==> src/rtl/latch_bank_pkg.sv <==
`default_nettype none
// +----------------------------------------------------------------------------+
// | Module   : latch_bank_pkg                                                  |
// | Purpose  : Shared defaults for the latch_bank channel bank: data width,    |
// |            channel count, counter width and the saturated counter value.   |
// | Revision : 1.0  initial release                                            |
// +----------------------------------------------------------------------------+
package latch_bank_pkg;

  localparam int C_DEF_WIDTH    = 8;
  localparam int C_DEF_CHANNELS = 4;
  localparam int C_DEF_CNT_W    = 8;

  // All-ones value a default-width load counter stops at.
  localparam logic [C_DEF_CNT_W-1:0] C_CNT_SAT = '1;

endpackage : latch_bank_pkg
`default_nettype wire

==> src/rtl/latch_bank_chan.sv <==
`default_nettype none
// +----------------------------------------------------------------------------+
// | Module   : latch_bank_chan                                                 |
// | Purpose  : One channel of latch_bank: held value, optional shadow value,   |
// |            sticky changed flag and saturating load counter.               |
// | Ports    : clk, rst (async, active-high)                                   |
// |            data[WIDTH]   value to capture      load   capture strobe       |
// |            clear         zero all channel state ack    clear changed flag  |
// |            commit        shadow -> dout (shadow build only)                |
// |            dout[WIDTH]   held value            changed sticky change flag  |
// |            load_cnt[CNT_W] saturating count of accepted loads            |
// | Config   : LATCH_BANK_SHADOW_EN adds the shadow register and commit path.  |
// | Revision : 1.0  initial release                                            |
// +----------------------------------------------------------------------------+
module latch_bank_chan
  import latch_bank_pkg::*;
#(
  parameter int WIDTH = C_DEF_WIDTH,
  parameter int CNT_W = C_DEF_CNT_W
) (
  input  logic             clk,
  input  logic             rst,
  input  logic [WIDTH-1:0] data,
  input  logic             load,
  input  logic             clear,
  input  logic             ack,
  input  logic             commit,
  output logic [WIDTH-1:0] dout,
  output logic             changed,
  output logic [CNT_W-1:0] load_cnt
);

  localparam logic [CNT_W-1:0] C_CNT_MAX = '1;

  logic [WIDTH-1:0] value_d, value_q;
  logic [CNT_W-1:0] cnt_d, cnt_q;
  logic             changed_d, changed_q;
  logic             w_set_chg;

`ifdef LATCH_BANK_SHADOW_EN
  logic [WIDTH-1:0] shadow_d, shadow_q;
`else
  logic             unused_commit;
  assign unused_commit = commit;
`endif

  always_comb begin
    value_d   = value_q;
    cnt_d     = cnt_q;
    w_set_chg = 1'b0;
`ifdef LATCH_BANK_SHADOW_EN
    shadow_d  = shadow_q;
`endif
    if (clear) begin
      value_d = '0;
      cnt_d   = '0;
`ifdef LATCH_BANK_SHADOW_EN
      shadow_d = '0;
`endif
    end else begin
      if (load) begin
        cnt_d = (cnt_q == C_CNT_MAX) ? cnt_q : cnt_q + 1'b1;
      end
`ifdef LATCH_BANK_SHADOW_EN
      if (load) begin
        shadow_d = data;
      end
      // Commit moves the pre-edge shadow, so a same-cycle load waits for
      // the next commit.
      if (commit) begin
        value_d   = shadow_q;
        w_set_chg = (shadow_q != value_q);
      end
`else
      if (load) begin
        value_d   = data;
        w_set_chg = (data != value_q);
      end
`endif
    end

    // A set event beats a same-cycle acknowledge; clear beats both.
    if (clear) begin
      changed_d = 1'b0;
    end else if (w_set_chg) begin
      changed_d = 1'b1;
    end else if (ack) begin
      changed_d = 1'b0;
    end else begin
      changed_d = changed_q;
    end
  end

  always_ff @(posedge clk or posedge rst) begin
    if (rst) begin
      value_q   <= '0;
      cnt_q     <= '0;
      changed_q <= 1'b0;
`ifdef LATCH_BANK_SHADOW_EN
      shadow_q  <= '0;
`endif
    end else begin
      value_q   <= value_d;
      cnt_q     <= cnt_d;
      changed_q <= changed_d;
`ifdef LATCH_BANK_SHADOW_EN
      shadow_q  <= shadow_d;
`endif
    end
  end

  assign dout     = value_q;
  assign changed  = changed_q;
  assign load_cnt = cnt_q;

endmodule : latch_bank_chan
`default_nettype wire

==> src/rtl/latch_bank.sv <==
`default_nettype none
// +----------------------------------------------------------------------------+
// | Module   : latch_bank                                                      |
// | Purpose  : CHANNELS independent load registers with sticky change flags    |
// |            and saturating load counters.                                  |
// | Ports    : clk, rst (async, active-high)                                   |
// |            data[CHANNELS*WIDTH]  packed inputs, channel i at i*WIDTH       |
// |            load/clear/ack[CHANNELS] per-channel strobes                    |
// |            commit                shadow -> dout (shadow build only)        |
// |            dout[CHANNELS*WIDTH]  held values, same packing as data         |
// |            changed[CHANNELS]     sticky change flags                       |
// |            load_cnt[CHANNELS*CNT_W] counters, channel i at i*CNT_W         |
// | Config   : LATCH_BANK_SHADOW_EN enables per-channel shadow + commit.       |
// | Revision : 1.0  initial release                                            |
// +----------------------------------------------------------------------------+
module latch_bank
  import latch_bank_pkg::*;
#(
  parameter int WIDTH    = C_DEF_WIDTH,
  parameter int CHANNELS = C_DEF_CHANNELS,
  parameter int CNT_W    = C_DEF_CNT_W
) (
  input  logic                      clk,
  input  logic                      rst,
  input  logic [CHANNELS*WIDTH-1:0] data,
  input  logic [CHANNELS-1:0]       load,
  input  logic [CHANNELS-1:0]       clear,
  input  logic [CHANNELS-1:0]       ack,
  input  logic                      commit,
  output logic [CHANNELS*WIDTH-1:0] dout,
  output logic [CHANNELS-1:0]       changed,
  output logic [CHANNELS*CNT_W-1:0] load_cnt
);

  for (genvar i = 0; i < CHANNELS; i++) begin : g_chan
    latch_bank_chan #(
      .WIDTH (WIDTH),
      .CNT_W (CNT_W)
    ) u_chan (
      .clk      (clk),
      .rst      (rst),
      .data     (data[i*WIDTH +: WIDTH]),
      .load     (load[i]),
      .clear    (clear[i]),
      .ack      (ack[i]),
      .commit   (commit),
      .dout     (dout[i*WIDTH +: WIDTH]),
      .changed  (changed[i]),
      .load_cnt (load_cnt[i*CNT_W +: CNT_W])
    );
  end

endmodule : latch_bank
`default_nettype wire
==> config.mk <==
export PLATFORM = ihp-sg13g2
export DESIGN_NAME = latch_bank
export DESIGN_NICKNAME = d
export VERILOG_FILES = /design/src/rtl/latch_bank_pkg.sv /design/src/rtl/latch_bank_chan.sv /design/src/rtl/latch_bank.sv
export SDC_FILE = /design/constraint.sdc
export NUM_CORES = 1
export LEC_CHECK = 0
export ABC_AREA = 1
export BUFFER_PORTS_ARGS = -buffer_cell sg13g2_buf_2
export CORE_ASPECT_RATIO = 0.8
export CORE_MARGIN = 24
export CORE_UTILIZATION = 50
export DETAILED_ROUTE_END_ITERATION = 6
export PLACE_DENSITY = 0.85
export SLEW_MARGIN = 20
export SYNTH_ARGS = -nofsm -noshare
export SYNTH_HDL_FRONTEND = slang
export SYNTH_HIERARCHICAL = 1
export SYNTH_SLANG_ARGS = --single-unit
==> constraint.sdc <==
create_clock -name clk -period 1.3 [get_ports clk]
set_input_delay 0.26 -clock clk [delete_from_list [all_inputs] [get_ports clk]]
set_output_delay 0.26 -clock clk [all_outputs]
set_load 0.03 [all_outputs]
After elaboration in Yosys (flattened, before gate mapping):

Index checks and enable logic that the tools add are counted.

* register bits: 68
* input bits: 47
* output and inout port bits: 68
* word-level logic and storage cells: 80

* add/sub/neg operators: 4
* equal/unequal tests: 12
* mux-type cells: 40
* reduce and logical (&&, ||, !) cells: 12

Operators by type and width (number)
* two-way mux 8 bit: 20
* adder 8 x 1 -> 8 bit, second input constant: 4
* == test 8 bit, second input constant: 4
* inequality test 8 bit: 4
* two-way mux 1 bit: 20
* nonzero test 3 bit: 4
* inequality test 2 bit, second input constant: 4
* AND reduction 2 bit: 4
* nonzero test 2 bit: 4

Logic depth before layout (Yosys ltp):

Gate-level depths: netlist (run 1).

* depth in word-level cells: 5
* mapped depth: 7
* gate-level depth less buffers: 7

Modules after synthesis:

The synthesis (run 1) kept the hierarchy.

Modules (own cells, without submodules)
* latch_bank_chan: times used 4, cells an instance 107, area an instance 1589.4 um2, sequential area each 832.8 um2

Worst setup path after synthesis (run 1):

Ideal clock, no wire load.

* path type: register to register
* start point: register g_chan[0].u_chan.cnt_q[0]
* end point: register g_chan[0].u_chan.cnt_q[0]
* setup time: 119 ps
* arrival time: 1131 ps
* slack: 50 ps
* stages on the path, launching flop included: 7
* path buffers: 0
* cells stage by stage: dfrbpq_1 > nand3_1 > nor3_2 > nand4_1 > nand2_2 > nand2_1 > nand2_1

* longest elaborated chain between the ends: 4
* elaborated cells between the ends (all ways): 7
* those cells by class: add/sub: 1; eq/ne: 2; mux: 3; reduce/logical: 1

Ends and longest elaborated chain
* start, declared: line latch_bank_chan.sv:36 `logic [CNT_W-1:0] cnt_d, cnt_q;`
* start signal, assigned: line latch_bank_chan.sv:104 `cnt_q <= cnt_d;`
* adder 8 x 1 -> 8 bit: line latch_bank_chan.sv:62 `cnt_d = (cnt_q == C_CNT_MAX) ? cnt_q : cnt_q + 1'b1;`
* two-way mux 8 bit: line latch_bank_chan.sv:62
* two-way mux 8 bit: line latch_bank_chan.sv:61 `if (load) begin`
* two-way mux 8 bit: line latch_bank_chan.sv:54 `if (clear) begin`

Several ways; a longest one is shown, not always the timed one. The select of a mux whose other input is x is not followed.
A chain may end at the register's enable or synchronous reset.

Final worst setup path (run 1):

Ends and elaborated chain as after synthesis.

==> summary.txt, run 1 <==
Clock network
  • Root Driver: buf_4
  • Clock-pin slew on the worst setup and hold paths: about 0.03 ns
  • # Post-CTS Setup Buffers: 0
  • H-tree levels: 4
  • CTS tree: built
  • Clock Sinks: 68
  • CTS Hold Bufs: 0
  • Deepest clock path buffer count: 2
  • Number of gates resized after CTS: 0
  • CTS buffer count: 17
  • Worst-skew pair later-pin latency: between 0.3 and 0.4 ns

Outcome
  • Status: finished with violations
  • Failing checks: max-fanout violations

Finish
  • Final nets: 635
  • Diodes inserted: 0
  • Share of layout cells above drive strength 1: 0.237
  • Final instance area: about 8100 um2
  • Most common cell after layout, fill and taps aside: buf_2
  • Layout Utilization: 0.651
  • Layout area overhead: 26.6%
  • Final cell count without fillers: 598
  • Most frequent cells in the layout: buf_2, nand2_1, inv_1
  • Fillers: ~630

Place
  • IO buf count: between 100 and 150
  • DP HPWL: between 10000 and 15000 um
  • DP Area: about 7600 um2
  • DP Cell Count: around 570
  • Pre-CTS WS: 0.200 ns
  • Gp weighted congestion: between 0.5 and 0.6

Detailed routing
  • Drt pass-1 iters: 4
  • Antenna Nets Post-Route: 0
  • Routed Wire Length: between 10000 and 15000 um
  • DRC Markers: 0
  • Wl on Metal2: just under 8000 um
  • Metal3 wire length: roughly 6400 um
  • DR WL Metal4: approximately 260 um
  • Initial detailed-routing violation count: around 260
  • Drt via density: 5.59
  • Avg WL per Cell: about 24 um
  • Total number of vias: around 3300

STA
  • Hold WS: between 0.1 and 0.15 ns
  • Worst Tran Pin Value: between 0.2 and 0.3 ns
  • Final setup vio count: 0
  • Fin. Hold Viols: 0
  • Final min period: between 1 and 1.5 ns
  • Max Slew Vio Count: 0
  • Final WS setup: between 0.2 and 0.25 ns
  • RSZ-0062 raised after global routing: no
  • Max-fanout violation count: 1
  • Max frequency: 913 MHz
  • Slew HR: 0.896
  • Setup TNS: 0 ns
  • Worst Skew: about 0.005 ns
  • Period utilisation layout: 0.843

Setup path
  • Crit end category: flop
  • Worst Path Arrival: between 1 and 1.5 ns
  • RR Endpoint: g_chan[0].u_chan/load_cnt[0]
  • Slowest stage cell, crit path: dfrbpq_1
  • Critical path data required time: 1.52 ns
  • WP buf/inv: 1
  • Top delay family on crit path: simple AND/OR/NAND/NOR gates
  • CP max FO: 7
  • Reg-to-reg setup timing slack: 0.20 ns
  • CP max stage delay: 0.25 ns
  • Critical path launch point type: flop
  • RR Startpoint: g_chan[0].u_chan/load_cnt[0]
  • WS Path Type: reg -> reg
  • R2R cell count: 6
  • CP most frequent cell: nand3_1
  • Critical Path, Cell by Cell: nand3_1 > nor3_2 > nand4_1 > buf_1 > nand3_1 > nand2_1

Min path
  • Hold EP: g_chan[0].u_chan/dout[0]
  • Min-delay worst type: in -> reg
  • HP Start: data[0]
  • WHS Path Cells: 3

Pwr
  • PwrDens: about 630 nW/um2
  • Leakage power: approximately 320 nW
  • Total power: ~5.0 mW
  • Maximum vdd drop: between 0.02 and 0.025 V

Synth
  • Sequential fraction of the synthesis area: 0.524
  • Flops & latches, synth: 68
  • Yosys cell types: 19
  • Avg Cell Area, Syn: approximately 15 um2
  • Cells after Synth: between 400 and 500
  • Synthesized area: 6360 um2
  • Yosys warning total: 7
  • Synth Net Count: between 400 and 500

Die
  • Num ports: 115
  • Tap cells: 0
  • Die area: roughly 26000 um2
  • # rows: 26
  • Die width: 174 um
  • Initial Util: 0.514
  • Core footprint: approximately 12000 um2
  • Die height: roughly 150 um

Flow run
  • Maxcap violations: 0

Global route
  • GRT overflow: 0
  • First-pass GRT wire length: between 20000 and 25000 um
  • Vias in the first global route: between 3000 and 4000
  • Largest net degree at the start of global routing: 17
  • Antenna violations before repair: 0
  • Total track usage: 0.0772
==> metal layers <==
metal,part of all wire,GRT usage
Metal2,0.54,0.202
Metal4,0.018,0
Metal3,0.44,0.118
Metal5,0,0
==> registers in the layout, indices dropped and copies added (netlist names) <==
name                    count
g_chan.u_chan/changed       4
g_chan.u_chan/dout         32
g_chan.u_chan/load_cnt     32
==> cell families after synthesis <==
family | after synthesis | share of synthesized area
buffers and inverters | 64 | 0.0559
DFF | 68 | 0.524
AOI/OAI and AO/OA | 64 | 0.0924
and+or+nand+nor | 204 | 0.264
xor gates and xnor gates | 28 | 0.0639
==> worst min-delay path, delay by kind of cell <==
| kind | cells | cell delay (ns) |
|---|---|---|
| compound gates | 1 | 0.04 |
| buf+inv | 1 | 0.07 |
| simple gates | 1 | 0.04 |
==> how the worst max path moves through the flow <==
stage | from | to | cells past startpoint
after global routing | g_chan[0].u_chan/load_cnt[0] | g_chan[0].u_chan/load_cnt[0] | 6
after global placement | clear[1] | g_chan[1].u_chan/load_cnt[3] | 8
after floorplan | g_chan[0].u_chan/load_cnt[0] | g_chan[0].u_chan/load_cnt[0] | 6
after detailed placement | clear[1] | g_chan[1].u_chan/load_cnt[3] | 8
after CTS | g_chan[0].u_chan/load_cnt[0] | g_chan[0].u_chan/load_cnt[0] | 6
final | g_chan[0].u_chan/load_cnt[0] | g_chan[0].u_chan/load_cnt[0] | 6
==> final cells by class <==
cell class	instances	area, um2	area share
flip-flops and latches	68	3330	0.414
multi-input cells	296	2670	0.332
repair buffers	145	1260	0.157
clock buffers	17	392	0.0487
inverters	60	327	0.0406
clock inverters	12	65.3	0.00811
==> report_power, final <==
group | switching [mW] | total, mW | internal [mW]
combinational | 0.294 | 0.469 | 0.174
sequential | 0.0655 | 3.01 | 2.94
clock | 0.604 | 1.56 | 0.953
total | 0.964 | 5.04 | 4.07
==> synth_stat cells <==
master | number | area, um2
nand4_1 | 4 | 43.5
nor4_1 | 4 | 43.5
a21oi_1 | 12 | 109
nand2_1 | 116 | 842
nor3_1 | 4 | 36.3
o21ai_1 | 48 | 435
nand3b_1 | 4 | 50.8
dfrbpq_1 | 68 | 3330
nand3_1 | 36 | 327
buf_1 | 4 | 29.0
a22oi_1 | 4 | 43.4
nand2b_1 | 4 | 36.3
nor2_1 | 16 | 116
xnor2_1 | 16 | 232
nor3_2 | 4 | 65.3
inv_1 | 60 | 327
nor2b_1 | 8 | 72.6
xor2_1 | 12 | 174
nand2_2 | 4 | 43.5
Power figures use the tool's default switching activity.
==> inputs of run 2 (changes only) <==
Settings changed: ABC_AREA 1 to 0, CORE_UTILIZATION 50 to 48, PLACE_DENSITY 0.85 to 0.86.
Clock period 1.3 ns to 0.9 ns, I/O delays scaled along.
==> run 2 against run 1 <==
Against the previous run:
- the flow finishes with violations (max-fanout violations, negative setup slack)
- first-iteration DRC count is 20% higher
- flip-flop and latch count did not move
- non-clock buffer count up 51
- cell count down 0.33%
- synthesized area fell by 0.11%
- register-to-register slack worse by 0.24 ns
- cell area up 15%
- largest power group unchanged
- via count is 4.9% higher
- global-route usage is 0.074 points higher
- worst hold slack worse by 0.080 ns
==> summary.txt, run 2 <==
Outcome
  • Status: finished with violations
  • Failing checks: max-fanout violations, negative setup slack

Synth
  • Commonest cells post-synth: dfrbpq_1, a21oi_1, nand2_1
  • Synth Net Count: roughly 430
  • Yosys top cell area share: 0.525
  • Largest area contributor in the netlist: dfrbpq_1
  • Sequential fraction of the synthesis area: 0.525
  • Avg Cell Area, Syn: around 17 um2
  • Yosys warning total: 7
  • Cells after Synth: 384
  • Yosys cell types: 20
  • Top_reg_cell synth: dfrbpq_1
  • Most frequent cell after synthesis: dfrbpq_1
  • Flops & latches, synth: 68
  • Dominant cells by area after synthesis: dfrbpq_1, xnor2_1, a21oi_1
  • Synthesized area: about 6400 um2

Die
  • Num ports: roughly 120
  • Tap cells: 0
  • Core footprint: between 10000 and 15000 um2
  • Initial Util: 0.504
  • Die width: 177 um
  • Die area: 26600 um2
  • # rows: 26
  • Die height: around 150 um

Finish
  • Final cell count without fillers: about 600
  • Diodes inserted: 0
  • Multi-input gate area in the final layout: 2890 um2
  • FF+latch area: 3410 um2
  • Fillers: 492
  • Most common cell after layout, fill and taps aside: buf_2
  • Share of layout cells above drive strength 1: 0.379
  • Final nets: 630
  • Layout area overhead: 45.2%
  • Layout Utilization: 0.732
  • Most frequent cells in the layout: buf_2, buf_1, a21oi_1
  • Final instance area: about 9200 um2

Detailed routing
  • Total number of vias: roughly 3500
  • Avg WL per Cell: around 28 um
  • DRC Markers: 0
  • DR WL Metal4: ~790 um
  • Drt pass-1 iters: 4
  • Wl on Metal2: 9590 um
  • Antenna Nets Post-Route: 0
  • Max layer used: Metal5
  • Initial detailed-routing violation count: between 300 and 400
  • Drt via density: 5.89
  • Routed Wire Length: approximately 17000 um
  • Metal3 wire length: about 6400 um

Flow run
  • Maxcap violations: 0

Place
  • DP Cell Count: 537
  • DP Area: 7720 um2
  • DP HPWL: 11700 um
  • Gp weighted congestion: approximately 0.56
  • IO buf count: 113
  • Pre-CTS WS: -0.0455 ns

Global route
  • First-pass GRT wire length: 23200 um
  • Vias in the first global route: 3342
  • GRT overflow: 0
  • Antenna violations before repair: 0
  • Largest net degree at the start of global routing: 17
  • Total track usage: 0.0780

Clock network
  • Clock Sinks: between 60 and 70
  • Worst-skew pair later-pin latency: around 0.33 ns
  • CTS tree: built
  • H-tree levels: 4
  • Root Driver: buf_4
  • Clock-pin slew on the worst setup and hold paths: about 0.030 ns
  • CTS buffer count: 17
  • Deepest clock path buffer count: 2

Pwr
  • Leakage power: roughly 300 nW
  • Total power: roughly 7.4 mW
  • PwrDens: 801 nW/um2
  • Maximum vdd drop: roughly 0.0057 V

Setup path
  • CP max stage delay: approximately 0.20 ns
  • Critical path launch point type: flop
  • R2R cell count: 5
  • RR Endpoint: g_chan[1].u_chan/load_cnt[1]
  • Crit end category: primary output
  • Worst Path Arrival: slightly below 0.8 ns
  • CP most frequent cell: buf_8
  • Critical path data required time: 0.72 ns
  • Critical Path, Cell by Cell: buf_4 > buf_8 > buf_8
  • Slowest stage cell, crit path: dfrbpq_2
  • CP Capture Point: load_cnt[11]
  • Reg-to-reg setup timing slack: -0.04 ns
  • WS Path Type: reg -> out
  • CP max FO: 3
  • Worst setup path start: g_chan[1].u_chan/load_cnt[3]
  • RR Startpoint: g_chan[1].u_chan/load_cnt[2]

STA
  • Max Slew Vio Count: 0
  • Worst Skew: roughly 0.0038 ns
  • Final WS setup: -0.0461 ns
  • Max-fanout violation count: 1
  • Hold WS: between 0.02 and 0.03 ns
  • Max frequency: roughly 1100 MHz
  • Worst Tran Pin Value: around 0.25 ns
  • Slew HR: 0.901
  • Period utilisation layout: 1.05
  • RSZ-0062 raised after global routing: yes
  • Final setup vio count: 11
  • Setup TNS: -0.301 ns
  • Final min period: between 0.9 and 1 ns
  • Fin. Hold Viols: 0

Min path
  • Min-delay worst type: in -> reg
[run 2: per-layer routing]
layer | up-vias | track usage
Metal5 | - | 0
Metal1 | 1743 | -
Metal4 | 2 | 0
Metal3 | 125 | 0.109
Metal2 | 1639 | 0.217
[run 2: kinds of logic (layout without fill, tap and decap cells)]
logic type / after synthesis / count (layout) / share of synthesized area
multiplexers: 8 / 8 / 0.0229
flip-flops: 68 / 68 / 0.525
buffers and inverters: 36 / 248 / 0.0366
AND/OR/NAND/NOR: 180 / 180 / 0.257
XOR/XNOR: 32 / 32 / 0.0731
AO/OA/AOI/OAI: 60 / 60 / 0.0857
[run 2: final cells by class]
| cell class | count | share of cell area |
|---|---|---|
| inverters | 20 | 0.0118 |
| flip-flops and latches | 68 | 0.370 |
| repair buffers | 196 | 0.253 |
| clock buffers | 20 | 0.0449 |
| clock inverters | 12 | 0.00709 |
| multi-input cells | 280 | 0.313 |
[run 2: power breakdown]
group / switching (mW) / internal [mW]
clock network: 0.908 / 1.41
registers: 0.0739 / 4.24
logic: 0.403 / 0.349
[run 2: worst max-delay path: cells and delay by family, from the launching register on]
family,cells,cell delay [ns]
flip-flops,1,0.20
buffers and inverters,3,0.24
[run 2: what timing repair did]
item / 4_1_cts / 5_1_grt
pin swaps: 8 / 27
hold buffers: 4 / 1
setup buffers: 6 / 19
hold endpoints to repair: 4 / 2
resized for setup: 42 / 82
setup endpoints to repair: 19 / 60
[run 2: worst min-delay path by stage]
stage	startpoint	endpoint	slack [ns]	cells after the start
after global routing	clear[2]	g_chan[2].u_chan/dout[2]	0.008	2
after CTS	clear[0]	g_chan[0].u_chan/load_cnt[7]	0.008	2
after detailed placement	g_chan[1].u_chan/changed	g_chan[1].u_chan/changed	0.29	2
after global placement	g_chan[3].u_chan/load_cnt[7]	g_chan[3].u_chan/load_cnt[7]	0.28	2
final	clear[2]	g_chan[2].u_chan/dout[1]	0.03	2
after floorplan	ack[0]	g_chan[0].u_chan/changed	0.26	1
